===== config.mk =====
export PLATFORM = asap7
export DESIGN_NAME = pipeline_ctrl_flat
export DESIGN_NICKNAME = d
export VERILOG_FILES = /design/src/rtl/pipeline_ctrl_if.sv /design/src/rtl/pipeline_ctrl.sv /design/src/flat_wrapper.sv
export SDC_FILE = /design/constraint.sdc
export NUM_CORES = 1
export LEC_CHECK = 0
export BUFFER_PORTS_ARGS = -buffer_cell BUFx2_ASAP7_75t_R
export CELL_PAD_IN_SITES_DETAIL_PLACEMENT = 0
export CELL_PAD_IN_SITES_GLOBAL_PLACEMENT = 1
export CORE_UTILIZATION = 44
export CORNER = BC
export DETAILED_ROUTE_END_ITERATION = 7
export PLACE_DENSITY = 0.92
export SETUP_SLACK_MARGIN = 50.0
export SYNTH_ARGS = -nofsm -noshare
export SYNTH_HDL_FRONTEND = slang
export SYNTH_SLANG_ARGS = --single-unit

===== constraint.sdc =====
# times in ps, capacitances in fF
create_clock -name CLK -period 650 [get_ports CLK]
set_input_delay 130 -clock CLK [delete_from_list [all_inputs] [get_ports CLK]]
set_output_delay 130 -clock CLK [all_outputs]
set_load 0.5 [all_outputs]

===== src/rtl/pipeline_ctrl_if.sv =====
// Bundle of loader, instruction-memory, hazard-status and pipeline-control signals
// between the sequencing controller (master) and the core/loader side (slave).
interface pipeline_ctrl_if #(
    parameter int unsigned ADDR_W = 8
);
    logic              load_start;
    logic              run_start;
    logic              load_valid;
    logic [31:0]       load_data;
    logic              load_last;
    logic              load_ready;
    logic              im_WE;
    logic [ADDR_W-1:0] im_ADDR;
    logic [31:0]       im_DATA;
    logic              ex_branch_taken;
    logic              id_halt;
    logic              ext_stall_req;
    logic              pipe_clr;
    logic              pc_ENABLE;
    logic              reg_ifid_exmem_ENABLE;
    logic              reg_ifid_exmem_FLUSH;
    logic              reg_exmem_wb_ENABLE;
    logic              halted;
    logic [2:0]        state;
    logic [31:0]       cycle_cnt;

    modport master (
        input  load_start, run_start, load_valid, load_data, load_last,
        input  ex_branch_taken, id_halt, ext_stall_req,
        output load_ready, im_WE, im_ADDR, im_DATA,
        output pipe_clr, pc_ENABLE, reg_ifid_exmem_ENABLE, reg_ifid_exmem_FLUSH,
        output reg_exmem_wb_ENABLE, halted, state, cycle_cnt
    );

    modport slave (
        output load_start, run_start, load_valid, load_data, load_last,
        output ex_branch_taken, id_halt, ext_stall_req,
        input  load_ready, im_WE, im_ADDR, im_DATA,
        input  pipe_clr, pc_ENABLE, reg_ifid_exmem_ENABLE, reg_ifid_exmem_FLUSH,
        input  reg_exmem_wb_ENABLE, halted, state, cycle_cnt
    );
endinterface


===== src/rtl/pipeline_ctrl.sv =====
// Sequencing controller for the 3-stage core: program load into IM, then
// run/stall/flush/drain/halt control of the PC and both pipeline registers.
module pipeline_ctrl #(
    parameter int unsigned IM_WORDS     = 256,
    parameter int unsigned ADDR_W       = 8,
    parameter int unsigned DRAIN_CYCLES = 2
) (
    input  logic             CLK,
    input  logic             RESET,
    pipeline_ctrl_if.master  bus
);
    localparam int unsigned DrainW = (DRAIN_CYCLES > 1) ? $clog2(DRAIN_CYCLES) : 1;
    localparam logic [ADDR_W-1:0] LastAddr  = ADDR_W'(IM_WORDS - 1);
    localparam logic [DrainW-1:0] LastDrain = DrainW'(DRAIN_CYCLES - 1);

    typedef enum logic [2:0] {
        StIdle  = 3'd0,
        StLoad  = 3'd1,
        StRun   = 3'd2,
        StDrain = 3'd3,
        StHalt  = 3'd4
    } state_e;

    state_e            state_q, state_d;
    logic [ADDR_W-1:0] addr_q, addr_d;
    logic [DrainW-1:0] drain_q, drain_d;
    logic [31:0]       cycle_q, cycle_d;
    logic              pipe_clr_q, pipe_clr_d;

    logic run_live;
    logic drain_live;
    logic halt_take;

    // A RUN cycle only executes when it is neither the clear cycle nor frozen.
    assign run_live   = (state_q == StRun) && !pipe_clr_q && !bus.ext_stall_req;
    assign drain_live = (state_q == StDrain) && !bus.ext_stall_req;
    assign halt_take  = run_live && bus.id_halt && !bus.ex_branch_taken;

    always_ff @(posedge CLK or negedge RESET) begin
        if (!RESET) begin
            state_q    <= StIdle;
            addr_q     <= '0;
            drain_q    <= '0;
            cycle_q    <= '0;
            pipe_clr_q <= 1'b0;
        end else begin
            state_q    <= state_d;
            addr_q     <= addr_d;
            drain_q    <= drain_d;
            cycle_q    <= cycle_d;
            pipe_clr_q <= pipe_clr_d;
        end
    end

    always_comb begin
        state_d    = state_q;
        addr_d     = addr_q;
        drain_d    = drain_q;
        cycle_d    = cycle_q;
        pipe_clr_d = 1'b0;

        case (state_q)
            StIdle, StHalt: begin
                if (bus.load_start) begin
                    state_d = StLoad;
                    addr_d  = '0;
                end else if (bus.run_start) begin
                    state_d    = StRun;
                    pipe_clr_d = 1'b1;
                end
            end
            StLoad: begin
                if (bus.load_valid) begin
                    addr_d = addr_q + 1'b1;
                    // Leaving before the counter would wrap keeps addresses in range.
                    if (bus.load_last || (addr_q == LastAddr)) begin
                        state_d = StIdle;
                    end
                end
            end
            StRun: begin
                if (halt_take) begin
                    state_d = StDrain;
                    drain_d = '0;
                end
            end
            StDrain: begin
                if (drain_live) begin
                    if (drain_q == LastDrain) begin
                        state_d = StHalt;
                    end else begin
                        drain_d = drain_q + 1'b1;
                    end
                end
            end
            default: state_d = StIdle;
        endcase

        if ((state_q == StRun) && pipe_clr_q) begin
            cycle_d = '0;
        end else if ((run_live || drain_live) && (cycle_q != 32'hFFFF_FFFF)) begin
            cycle_d = cycle_q + 32'd1;
        end
    end

    always_comb begin
        bus.load_ready            = 1'b0;
        bus.im_WE                 = 1'b0;
        bus.im_ADDR               = '0;
        bus.im_DATA               = '0;
        bus.pc_ENABLE             = 1'b0;
        bus.reg_ifid_exmem_ENABLE = 1'b0;
        bus.reg_ifid_exmem_FLUSH  = 1'b0;
        bus.reg_exmem_wb_ENABLE   = 1'b0;
        bus.halted                = 1'b0;

        case (state_q)
            StLoad: begin
                bus.load_ready = 1'b1;
                bus.im_WE      = bus.load_valid;
                bus.im_ADDR    = addr_q;
                bus.im_DATA    = bus.load_data;
            end
            StRun: begin
                if (run_live) begin
                    // Taken branch squashes both the wrong-path fetch and any halt with it.
                    bus.pc_ENABLE             = !halt_take;
                    bus.reg_ifid_exmem_ENABLE = 1'b1;
                    bus.reg_ifid_exmem_FLUSH  = bus.ex_branch_taken || bus.id_halt;
                    bus.reg_exmem_wb_ENABLE   = 1'b1;
                end
            end
            StDrain: begin
                if (drain_live) begin
                    bus.reg_ifid_exmem_ENABLE = 1'b1;
                    bus.reg_ifid_exmem_FLUSH  = 1'b1;
                    bus.reg_exmem_wb_ENABLE   = 1'b1;
                end
            end
            StHalt:  bus.halted = 1'b1;
            default: ;
        endcase
    end

    assign bus.state     = state_q;
    assign bus.cycle_cnt = cycle_q;
    assign bus.pipe_clr  = pipe_clr_q;
endmodule


===== src/flat_wrapper.sv =====
// flat-port wrapper written by rule: the top's interface ports become plain ports
module pipeline_ctrl_flat 
#(
    parameter int unsigned IM_WORDS     = 256,
    parameter int unsigned ADDR_W       = 8,
    parameter int unsigned DRAIN_CYCLES = 2
)
  (CLK, RESET, bus_load_start, bus_run_start, bus_load_valid, bus_load_data, bus_load_last, bus_ex_branch_taken, bus_id_halt, bus_ext_stall_req, bus_load_ready, bus_im_WE, bus_im_ADDR, bus_im_DATA, bus_pipe_clr, bus_pc_ENABLE, bus_reg_ifid_exmem_ENABLE, bus_reg_ifid_exmem_FLUSH, bus_reg_exmem_wb_ENABLE, bus_halted, bus_state, bus_cycle_cnt);
  pipeline_ctrl_if #(.ADDR_W(ADDR_W)) bus_i ();
  input  logic CLK;
  input  logic RESET;
  input wire logic [$bits(bus_i.load_start)-1:0] bus_load_start;
  input wire logic [$bits(bus_i.run_start)-1:0] bus_run_start;
  input wire logic [$bits(bus_i.load_valid)-1:0] bus_load_valid;
  input wire logic [$bits(bus_i.load_data)-1:0] bus_load_data;
  input wire logic [$bits(bus_i.load_last)-1:0] bus_load_last;
  input wire logic [$bits(bus_i.ex_branch_taken)-1:0] bus_ex_branch_taken;
  input wire logic [$bits(bus_i.id_halt)-1:0] bus_id_halt;
  input wire logic [$bits(bus_i.ext_stall_req)-1:0] bus_ext_stall_req;
  output wire logic [$bits(bus_i.load_ready)-1:0] bus_load_ready;
  output wire logic [$bits(bus_i.im_WE)-1:0] bus_im_WE;
  output wire logic [$bits(bus_i.im_ADDR)-1:0] bus_im_ADDR;
  output wire logic [$bits(bus_i.im_DATA)-1:0] bus_im_DATA;
  output wire logic [$bits(bus_i.pipe_clr)-1:0] bus_pipe_clr;
  output wire logic [$bits(bus_i.pc_ENABLE)-1:0] bus_pc_ENABLE;
  output wire logic [$bits(bus_i.reg_ifid_exmem_ENABLE)-1:0] bus_reg_ifid_exmem_ENABLE;
  output wire logic [$bits(bus_i.reg_ifid_exmem_FLUSH)-1:0] bus_reg_ifid_exmem_FLUSH;
  output wire logic [$bits(bus_i.reg_exmem_wb_ENABLE)-1:0] bus_reg_exmem_wb_ENABLE;
  output wire logic [$bits(bus_i.halted)-1:0] bus_halted;
  output wire logic [$bits(bus_i.state)-1:0] bus_state;
  output wire logic [$bits(bus_i.cycle_cnt)-1:0] bus_cycle_cnt;
  assign bus_i.load_start = bus_load_start;
  assign bus_i.run_start = bus_run_start;
  assign bus_i.load_valid = bus_load_valid;
  assign bus_i.load_data = bus_load_data;
  assign bus_i.load_last = bus_load_last;
  assign bus_i.ex_branch_taken = bus_ex_branch_taken;
  assign bus_i.id_halt = bus_id_halt;
  assign bus_i.ext_stall_req = bus_ext_stall_req;
  assign bus_load_ready = bus_i.load_ready;
  assign bus_im_WE = bus_i.im_WE;
  assign bus_im_ADDR = bus_i.im_ADDR;
  assign bus_im_DATA = bus_i.im_DATA;
  assign bus_pipe_clr = bus_i.pipe_clr;
  assign bus_pc_ENABLE = bus_i.pc_ENABLE;
  assign bus_reg_ifid_exmem_ENABLE = bus_i.reg_ifid_exmem_ENABLE;
  assign bus_reg_ifid_exmem_FLUSH = bus_i.reg_ifid_exmem_FLUSH;
  assign bus_reg_exmem_wb_ENABLE = bus_i.reg_exmem_wb_ENABLE;
  assign bus_halted = bus_i.halted;
  assign bus_state = bus_i.state;
  assign bus_cycle_cnt = bus_i.cycle_cnt;
  pipeline_ctrl #(.IM_WORDS(IM_WORDS), .ADDR_W(ADDR_W), .DRAIN_CYCLES(DRAIN_CYCLES)) u_core (.CLK(CLK), .RESET(RESET), .bus(bus_i));
endmodule

# --- Word-level counts from Yosys, hierarchy flattened ---
# Index checks and enable logic that the tools add are counted.
word_totals:
  reg_bits: 45
  romBits: 0
  input_bits: 41
  latch_bits: 0
  ramBits: 0
  out_inout_bits: 83
  n_memories: 0
classes:
  n_div: 0
  n_reduce_logical: 22
  addsub: 3
  multipliers: 0
  bitwise_logic: 0
  shift: 0
  eq_ne: 13
  n_mux: 32
  order_cmp: 0
op_table:
  columns: ["op", "count"]
  rows:
  - ["2-to-1 mux 32 bit", 3]
  - ["adder 32 x 1 -> 32 bit, second input constant", 1]
  - ["inequality test 32 bit, second input constant", 1]
  - ["2-to-1 mux 8 bit", 3]
  - ["2-to-1 mux 3 bit", 7]
  - ["case mux 8 bit (2 select lines)", 1]
  - ["2-to-1 mux 1 bit", 14]
  - ["case mux 3 bit (4 select lines)", 1]
  - ["adder 8 x 1 -> 8 bit, second input constant", 1]
  - ["equality test 8 bit, second input constant", 1]
  - ["inequality test 2 x 1 -> 1 bit, second input constant", 4]
  - ["logical AND 1 bit", 7]
  - ["equality test 3 x 2 -> 1 bit, second input constant", 2]
  - ["case mux 1 bit (2 select lines)", 3]
  - ["AND reduction 3 bit", 2]
  - ["AND reduction 6 bit", 1]
  - ["nonzero test 2 bit", 3]
  - ["zero test 1 bit", 4]
  - ["inequality test 2 bit, second input constant", 2]
  - ["equality test 3 x 1 -> 1 bit, second input constant", 1]
  - ["equality test 3 bit, second input constant", 1]
  - ["zero test 3 bit", 1]
  - ["logical OR 1 bit", 3]
  - ["inequality test 3 bit, second input constant", 1]
  - ["2 further kinds", 2]

# --- Longest topological paths before layout ---
# Gate-level depths: netlist of the first run.
logic_depth:
  depth_word: 8
  mapped_depth: 9
  ltp_nobuf: 6

# --- Worst setup path after synthesis of the first run ---
# No wires, ideal clock.
synth_path:
  path_kind: "input to output"
  startpoint: "in bus_ext_stall_req"
  endpoint: "out bus_reg_ifid_exmem_ENABLE"
  path_stages: 6
  arrival_ps: 251.7
  n_path_buf: 3
  slack_ps: 268.3
  required_ps: 520.0
  cell_sequence: "OR4x1 > BUFx2 > AND2x2 > INVx2 > BUFx3 > BUFx2"
synth_between:
  elab_chain_len: 4
synth_rtl:
  columns: ["item", "line", "rtl"]
  rows:
  - ["from (decl)", "flat_wrapper.sv:19", "input wire logic [$bits(bus_i.ext_stall_req)-1:0] bus_ext_stall_req;"]
  - ["zero test 1 bit *", "pipeline_ctrl.sv:35, pipeline_ctrl.sv:36", null]
  - ["logical AND 1 bit (on tied branches)", "pipeline_ctrl.sv:36, pipeline_ctrl.sv:35", null]
  - ["2-to-1 mux 1 bit (on tied branches)", null, null]
  - ["case mux 1 bit (2 select lines) *", null, null]
  - ["to (decl)", "flat_wrapper.sv:26", "output wire logic [$bits(bus_i.reg_ifid_exmem_ENABLE)-1:0] bus_reg_ifid_exmem_ENABLE;"]
# Mark *: on every way between the ends. The rest lies on a longest branch, timed or not.

# --- Worst setup path in the final report of the first run ---
layout_path:
  startpoint: "in bus_ext_stall_req"
  endpoint: "out bus_reg_exmem_wb_ENABLE"
layout_between:
  elab_chain_len: 4
layout_rtl:
  columns: ["item", "line", "rtl"]
  rows:
  - ["zero test 1 bit *", "pipeline_ctrl.sv:35, pipeline_ctrl.sv:36", null]
  - ["logical AND 1 bit (on tied branches)", "pipeline_ctrl.sv:36, pipeline_ctrl.sv:35", null]
  - ["2-to-1 mux 1 bit (on tied branches)", "pipeline_ctrl.sv:134, pipeline_ctrl.sv:125", null]
  - ["case mux 1 bit (2 select lines) *", "pipeline_ctrl.sv:117", "case (state_q)"]
  - ["to (decl)", "flat_wrapper.sv:28", "output wire logic [$bits(bus_i.reg_exmem_wb_ENABLE)-1:0] bus_reg_exmem_wb_ENABLE;"]
# Marked as above.

==> impl_metrics.py, run 1 <==
metrics = {
    "placed_design": {
        "io_buffers": 123,
        "place_congestion": 0.519,
        "preCtsSetupSlack_ps": 175,
        "dpl_cell_area_um2": 61.7,
        "dp_cells": 614,
        "dp_hpwl_um": 974,
    },
    "clocking": {
        "postCtsSetupBuffers": 0,
        "cts_tree": "built",
        "cts_buffer_depth": 2,
        "path_clk_slew_ps": 19,
        "cts_max_level": 2,
        "ctsResizeCount": 0,
        "cts_hold_buf": 0,
        "root_buffer": "BUFx4",
        "cts_made_buffers": 5,
        "clock_latency_ps": 44,
        "cts_num_sinks": 45,
    },
    "yosys": {
        "ys_seq_area_frac": 0.335,
        "postSynthCellCount": 397,
        "synth_async_sr_flop_share": 1.00,
        "ys.warnings.count": 1,
        "synth_ff_type": "DFFASRHQNx1",
        "synth.ff_latch_count": 45,
        "synth_area_um2": 50.9,
        "avgSynthCellArea_um2": 0.128,
        "yosysUniqueCellTypes": 34,
    },
    "sta": {
        "skew_ps": 2.98,
        "post-route-period-util": 0.749,
        "max_freq_mhz": 2050,
        "worst_pin_slew_ps": 170,
        "rsz0062_at_grt": "false",
        "period_minus_slack_ps": 487,
        "fin_hold_ws_ps": 44.0,
        "drv_slew": 0,
        "tns_ps": 0,
        "max-slew-margin-rel": 0.469,
        "setup_slack_ps": 163,
        "finalSetupViolCount": 0,
        "hold_viol": 0,
    },
    "route": {
        "first_pass_iters": 3,
        "wl_m4_um": 156,
        "first_iter_violations": 101,
        "drt-m2-wl_um": 483,
        "ant_nets": 0,
        "wl_m3_um": 597,
        "wire_per_inst_um": 2.04,
        "vias": 4408,
        "wl_um": 1270,
        "drc_errors": 0,
        "via_per_inst": 7.09,
    },
    "finish": {
        "n_antenna_cell": 0,
        "regArea_um2": 17.1,
        "final_common_cell": "BUFx2",
        "multi_input_area_um2": 29.4,
        "finish.utilization": 0.555,
        "layout.cells.most_common_list": "124 x BUFx2, 47 x INVx1, 45 x DFFASRHQNx1, 45 x TIEHIx1, 40 x AND2x2",
        "instances_no_fill": 622,
        "fin_nets": 584,
        "area_delta_synth_final_pct": 22.7,
        "n_fill_cell": 632,
        "layout-drive-gt1-share": 0.406,
        "final_cell_area_um2": 62.5,
    },
    "die": {
        "rows": 39,
        "die_h_um": 12.8,
        "start_util": 0.452,
        "io_pins": 124,
        "chipWidth_um": 12.8,
        "core_um2": 113,
        "dieArea_um2": 163,
    },
    "grt": {
        "gr-total-overflow": 0,
        "grt_pass1_vias": 3920,
        "grt_pass1_wl_um": 2010,
        "grt_usage": 0.0925,
        "grt_max_degree": 46,
    },
    "pwr": {
        "leakage_nw": 31.9,
        "power.share.switching": 0.435,
        "ir_drop_mv": 3.10,
        "p_switching_mw": 0.191,
        "comb_power_share": 0.575,
        "seq_power_share": 0.291,
        "powerDensity_nw_per_um2": 7000,
        "power.total_mw": 0.438,
        "p_int_mw": 0.247,
        "clkPwrFrac": 0.134,
    },
    "critical_path": {
        "crit_type": "in2out",
        "cp-end-kind": "output pin",
        "required_ps": 520,
        "cp-start-kind": "primary input",
        "cp.arrival_ps": 357,
        "cp_max_fo": 25,
    },
    "worst_hold_path": {
        "hold_path_class": "reg2reg",
    },
    "status": {
        "outcome": "completed",
    },
    "flow_run": {
        "drv_cap": 0,
    },
}
## synth_stat cells, types with 4 or more instances
| library cell | instances | area share |
|---|---|---|
| AOI21x1 | 4 | 0.0092 |
| AOI22x1 | 13 | 0.037 |
| NOR2x1 | 21 | 0.036 |
| OA31x2 | 4 | 0.017 |
| OA21x2 | 8 | 0.016 |
| BUFx3 | 7 | 0.012 |
| OR5x1 | 6 | 0.014 |
| AO221x1 | 5 | 0.014 |
| BUFx2 | 18 | 0.026 |
| INVx1 | 47 | 0.040 |
| OAI21x1 | 12 | 0.027 |
| NAND2x1 | 5 | 0.0086 |
| NOR3x1 | 6 | 0.019 |
| AO21x1 | 11 | 0.019 |
| OR4x1 | 26 | 0.052 |
| NAND3x1 | 5 | 0.016 |
| DFFASRHQNx1 | 45 | 0.33 |
| AND3x1 | 18 | 0.031 |
| OR2x2 | 12 | 0.021 |
| OR3x1 | 34 | 0.058 |
| AND4x1 | 12 | 0.024 |
| AND2x2 | 40 | 0.069 |
| OA211x2 | 16 | 0.037 |
## worst max-delay path, cell delays in order
cell and delay [ps]:
BUFx2 15, OR5x1 65, AND2x2 51, INVx2 52
BUFx2 25
## flip-flops by register name, indices dropped and copies added (netlist names)
signal                flops
u_core.addr_q             8
u_core.bus.cycle_cnt     32
u_core.bus.pipe_clr       1
u_core.bus.state          3
u_core.drain_q            1
## final timing paths
| kind | depth (start not counted) | startpoint | to | slack (ps) |
|---|---|---|---|---|
| min in group asynchronous | 1 | RESET | u_core.drain_q$_DFFE_PN0P_ | 109 |
| max in group asynchronous | 1 | RESET | u_core.bus.cycle_cnt[7]$_DFFE_PN0P_ | 509 |
| worst min-delay path | 1 | u_core.bus.cycle_cnt[20]$_DFFE_PN0P_ | u_core.bus.cycle_cnt[20]$_DFFE_PN0P_ | 44 |
| worst max-delay path | 5 | bus_ext_stall_req | bus_reg_exmem_wb_ENABLE | 163 |
| worst min register to register | 1 | u_core.bus.cycle_cnt[20]$_DFFE_PN0P_ | u_core.bus.cycle_cnt[20]$_DFFE_PN0P_ | 44 |
| worst max register to register | 6 | u_core.bus.state[0]$_DFFE_PN0P_ | u_core.bus.cycle_cnt[31]$_DFFE_PN0P_ | 303 |
## cells by family (layout without fill, tap and decap cells)
| family | Yosys count | after routing | synth area share |
|---|---|---|---|
| and+or+nand+nor | 188 | 188 | 0.355 |
| AOI/OAI and AO/OA | 86 | 86 | 0.219 |
| buffers and inverters | 76 | 179 | 0.0879 |
| DFF | 45 | 45 | 0.335 |
| other | 1 | 45 | 0.000859 |
| xor gates and xnor gates | 1 | 1 | 0.00315 |
## power groups by stage
stage | combinational, mW | sequential [mW] | clock, mW
2_1_floorplan | 0.195 | 0.121 | 0
3_3_place_gp | 0.250 | 0.129 | 0
3_5_place_dp | 0.253 | 0.129 | 0
4_1_cts | 0.253 | 0.127 | 0.0599
5_1_grt | 0.266 | 0.129 | 0.0621
6_report | 0.252 | 0.127 | 0.0585
## layout make-up
class	instances	share of cell area
tie	45	0.0315
multi-input combinational	275	0.470
timing repair buffer	123	0.143
inverter	48	0.0338
clock buffer	6	0.00933
sequential	45	0.273
tap	78	0.0364
clock inverter	2	0.00280
## per-layer routing
| layer | global-route usage | share of wire | vias up |
|---|---|---|---|
| M1 | - | - | 1668 |
| M2 | 0.221 | 0.38 | 2372 |
| M3 | 0.182 | 0.47 | 328 |
| M4 | 0.0311 | 0.12 | 40 |
| M5 | 0.0191 | 0.023 | 0 |
| M6 | 0 | 0 | 0 |
| M7 | 0 | 0 | - |
Note: power is estimated with default switching activity, not from simulation.
==> run 2, diff against run 1 <==
--- a/config.mk
+++ b/config.mk
@@ -8,10 +8,10 @@
 export BUFFER_PORTS_ARGS = -buffer_cell BUFx2_ASAP7_75t_R
 export CELL_PAD_IN_SITES_DETAIL_PLACEMENT = 0
 export CELL_PAD_IN_SITES_GLOBAL_PLACEMENT = 1
-export CORE_UTILIZATION = 44
+export CORE_UTILIZATION = 41
 export CORNER = BC
 export DETAILED_ROUTE_END_ITERATION = 7
-export PLACE_DENSITY = 0.92
+export PLACE_DENSITY = 0.87
 export SETUP_SLACK_MARGIN = 50.0
 export SYNTH_ARGS = -nofsm -noshare
 export SYNTH_HDL_FRONTEND = slang
==> constraint.sdc (replaced) <==
# times in ps, capacitances in fF
create_clock -name CLK -period 490 [get_ports CLK]
set_input_delay 98 -clock CLK [delete_from_list [all_inputs] [get_ports CLK]]
set_output_delay 98 -clock CLK [all_outputs]
set_load 0.5 [all_outputs]
==> run 2 against run 1 <==
Against the previous run:
- clock skew rose by 1.3 ps
- core utilization fell by 2.8 points
- sequential power rose by 33%
- critical path depth did not move
- via count rose by 2.4%
- total power rose by 38%
- register-to-register slack got worse by 150 ps
- flip-flop and latch count did not move
- non-clock buffer count rose by 2
- critical path type is now reg2out
- critical endpoint is now bus_im_DATA[28]
==> impl_metrics.py, run 2 (synthesized netlist as in run 1, its figures left out) <==
metrics = {
    "status": {
        "outcome": "completed",
    },
    "die": {
        "die_h_um": 13.1,
        "io_pins": 124,
        "dieArea_um2": 173,
        "rows": 40,
        "start_util": 0.426,
        "core_um2": 120,
        "chipWidth_um": 13.1,
    },
    "clocking": {
        "clock_latency_ps": 45,
        "cts_hold_buf": 0,
        "cts_made_buffers": 5,
        "cts_buffer_depth": 2,
        "ctsResizeCount": 0,
        "postCtsSetupBuffers": 0,
        "cts_max_level": 2,
        "path_clk_slew_ps": 21,
        "cts_num_sinks": 45,
        "root_buffer": "BUFx4",
        "cts_tree": "built",
    },
    "critical_path": {
        "crit_type": "reg2out",
        "cp-end-kind": "output pin",
        "required_ps": 392,
        "crit_top_cell": "INVx1",
        "cp-start-kind": "flip-flop",
        "path_cells": "INVx1 -> OR3x1 -> INVx1 -> AND2x2 -> BUFx2",
        "slowest_delay_ps": 88,
        "cp.arrival_ps": 318,
        "slowest_stage": "INVx1",
        "cp_max_fo": 38,
    },
    "finish": {
        "layout.cells.most_common_list": "123 x BUFx2, 47 x INVx1, 45 x DFFASRHQNx1, 45 x TIEHIx1, 40 x AND2x2",
        "n_antenna_cell": 0,
        "layout-drive-gt1-share": 0.408,
        "largest_register_ffs": 32,
        "final_common_cell": "BUFx2",
        "fin_nets": 586,
        "area_delta_synth_final_pct": 23.7,
        "finish.utilization": 0.527,
    },
    "sta": {
        "drv_slew": 0,
        "max-slew-margin-rel": 0.474,
        "period_minus_slack_ps": 416,
        "finalSetupViolCount": 0,
        "skew_ps": 4.23,
        "tns_ps": 0,
        "hold_viol": 0,
        "post-route-period-util": 0.850,
        "rsz0062_at_grt": "false",
        "max_freq_mhz": 2400,
        "fin_hold_ws_ps": 44.2,
        "worst_pin_slew_ps": 168,
    },
    "route": {
        "ant_nets": 0,
        "drt-m2-wl_um": 512,
        "wl_m4_um": 147,
        "routed.top_layer": "M5",
        "wl_um": 1310,
        "wl_m3_um": 620,
        "first_pass_iters": 4,
        "first_iter_violations": 83,
        "vias": 4515,
        "drc_errors": 0,
        "via_per_inst": 7.21,
        "wire_per_inst_um": 2.10,
    },
    "grt": {
        "grt_max_degree": 46,
        "grt_pass1_wl_um": 2080,
        "grt_pass1_vias": 3998,
        "grt_usage": 0.0903,
        "gr-total-overflow": 0,
    },
    "pwr": {
        "leakage_nw": 32.4,
        "powerDensity_nw_per_um2": 9560,
        "ir_drop_mv": 5.09,
    },
    "placed_design": {
        "io_buffers": 123,
        "dp_hpwl_um": 1000,
        "place_congestion": 0.566,
    },
    "flow_run": {
        "drv_cap": 0,
    },
    "worst_hold_path": {
        "hold_path_class": "reg2reg",
    },
}
run 2: cell types whose count changed in the layout (fill, tap and decap cells not counted), sizes merged:
cell / delta
BUF: +3
INV: -1
run 2: path summary, 6_finish.rpt:
| path | slack (ps) | from | end | cells past startpoint |
|---|---|---|---|---|
| setup / recovery | 74 | u_core.bus.state[1]$_DFFE_PN0P_ | bus_im_DATA[28] | 5 |
| max in group asynchronous | 378 | RESET | u_core.bus.cycle_cnt[19]$_DFFE_PN0P_ | 1 |
| setup reg to reg | 154 | u_core.bus.state[0]$_DFFE_PN0P_ | u_core.bus.cycle_cnt[30]$_DFFE_PN0P_ | 7 |
| min in group asynchronous | 74 | RESET | u_core.bus.cycle_cnt[0]$_DFFE_PN0P_ | 1 |
| hold / removal | 44 | u_core.bus.cycle_cnt[20]$_DFFE_PN0P_ | u_core.bus.cycle_cnt[20]$_DFFE_PN0P_ | 1 |
| hold reg to reg | 44 | u_core.bus.cycle_cnt[20]$_DFFE_PN0P_ | u_core.bus.cycle_cnt[20]$_DFFE_PN0P_ | 1 |
run 2: through the flow:
step / setup WS [ps] / cells / cell area, um2 / power, mW
3_3_place_gp: 124 / 618 / 62.0 / 0.506
2_1_floorplan: 172 / 441 / 52.9 / 0.419
6_report: 73.7 / 626 / 63.0 / 0.602
4_1_cts: 73.5 / 626 / 63.0 / 0.605
3_5_place_dp: 123 / 618 / 62.0 / 0.509
5_1_grt: 57.8 / 626 / 63.0 / 0.628
run 2: final cells by class:
class	count	area (um2)
Tie cell	45	1.97
Clock buffer	7	0.919
Fill cell	649	56.6
Tap cell	80	2.33
Inverter	48	2.11
Timing Repair Buffer	125	9.14
Clock inverter	1	0.102
Sequential cell	45	17.1
Multi-Input combinational cell	275	29.4
run 2: critical path, delay by kind of cell (launching register included):
kind                   cells  cell delay (ps)
DFF                        1               60
buffers and inverters      3              132
and+or+nand+nor            2               78
run 2: layer usage:
metal | global-route usage | vias up
M7 | 0 | -
M6 | 0 | 0
M5 | 0.0210 | 0
M4 | 0.0303 | 41
M3 | 0.175 | 331
M2 | 0.215 | 2471
M1 | - | 1672
run 2: power by group:
group | switching, mW | leakage [nW] | total [mW] | internal, mW
sequential | 0.0373 | 4.66 | 0.169 | 0.131
combinational | 0.169 | 26.9 | 0.337 | 0.168
clock | 0.0482 | 0.843 | 0.0973 | 0.0491
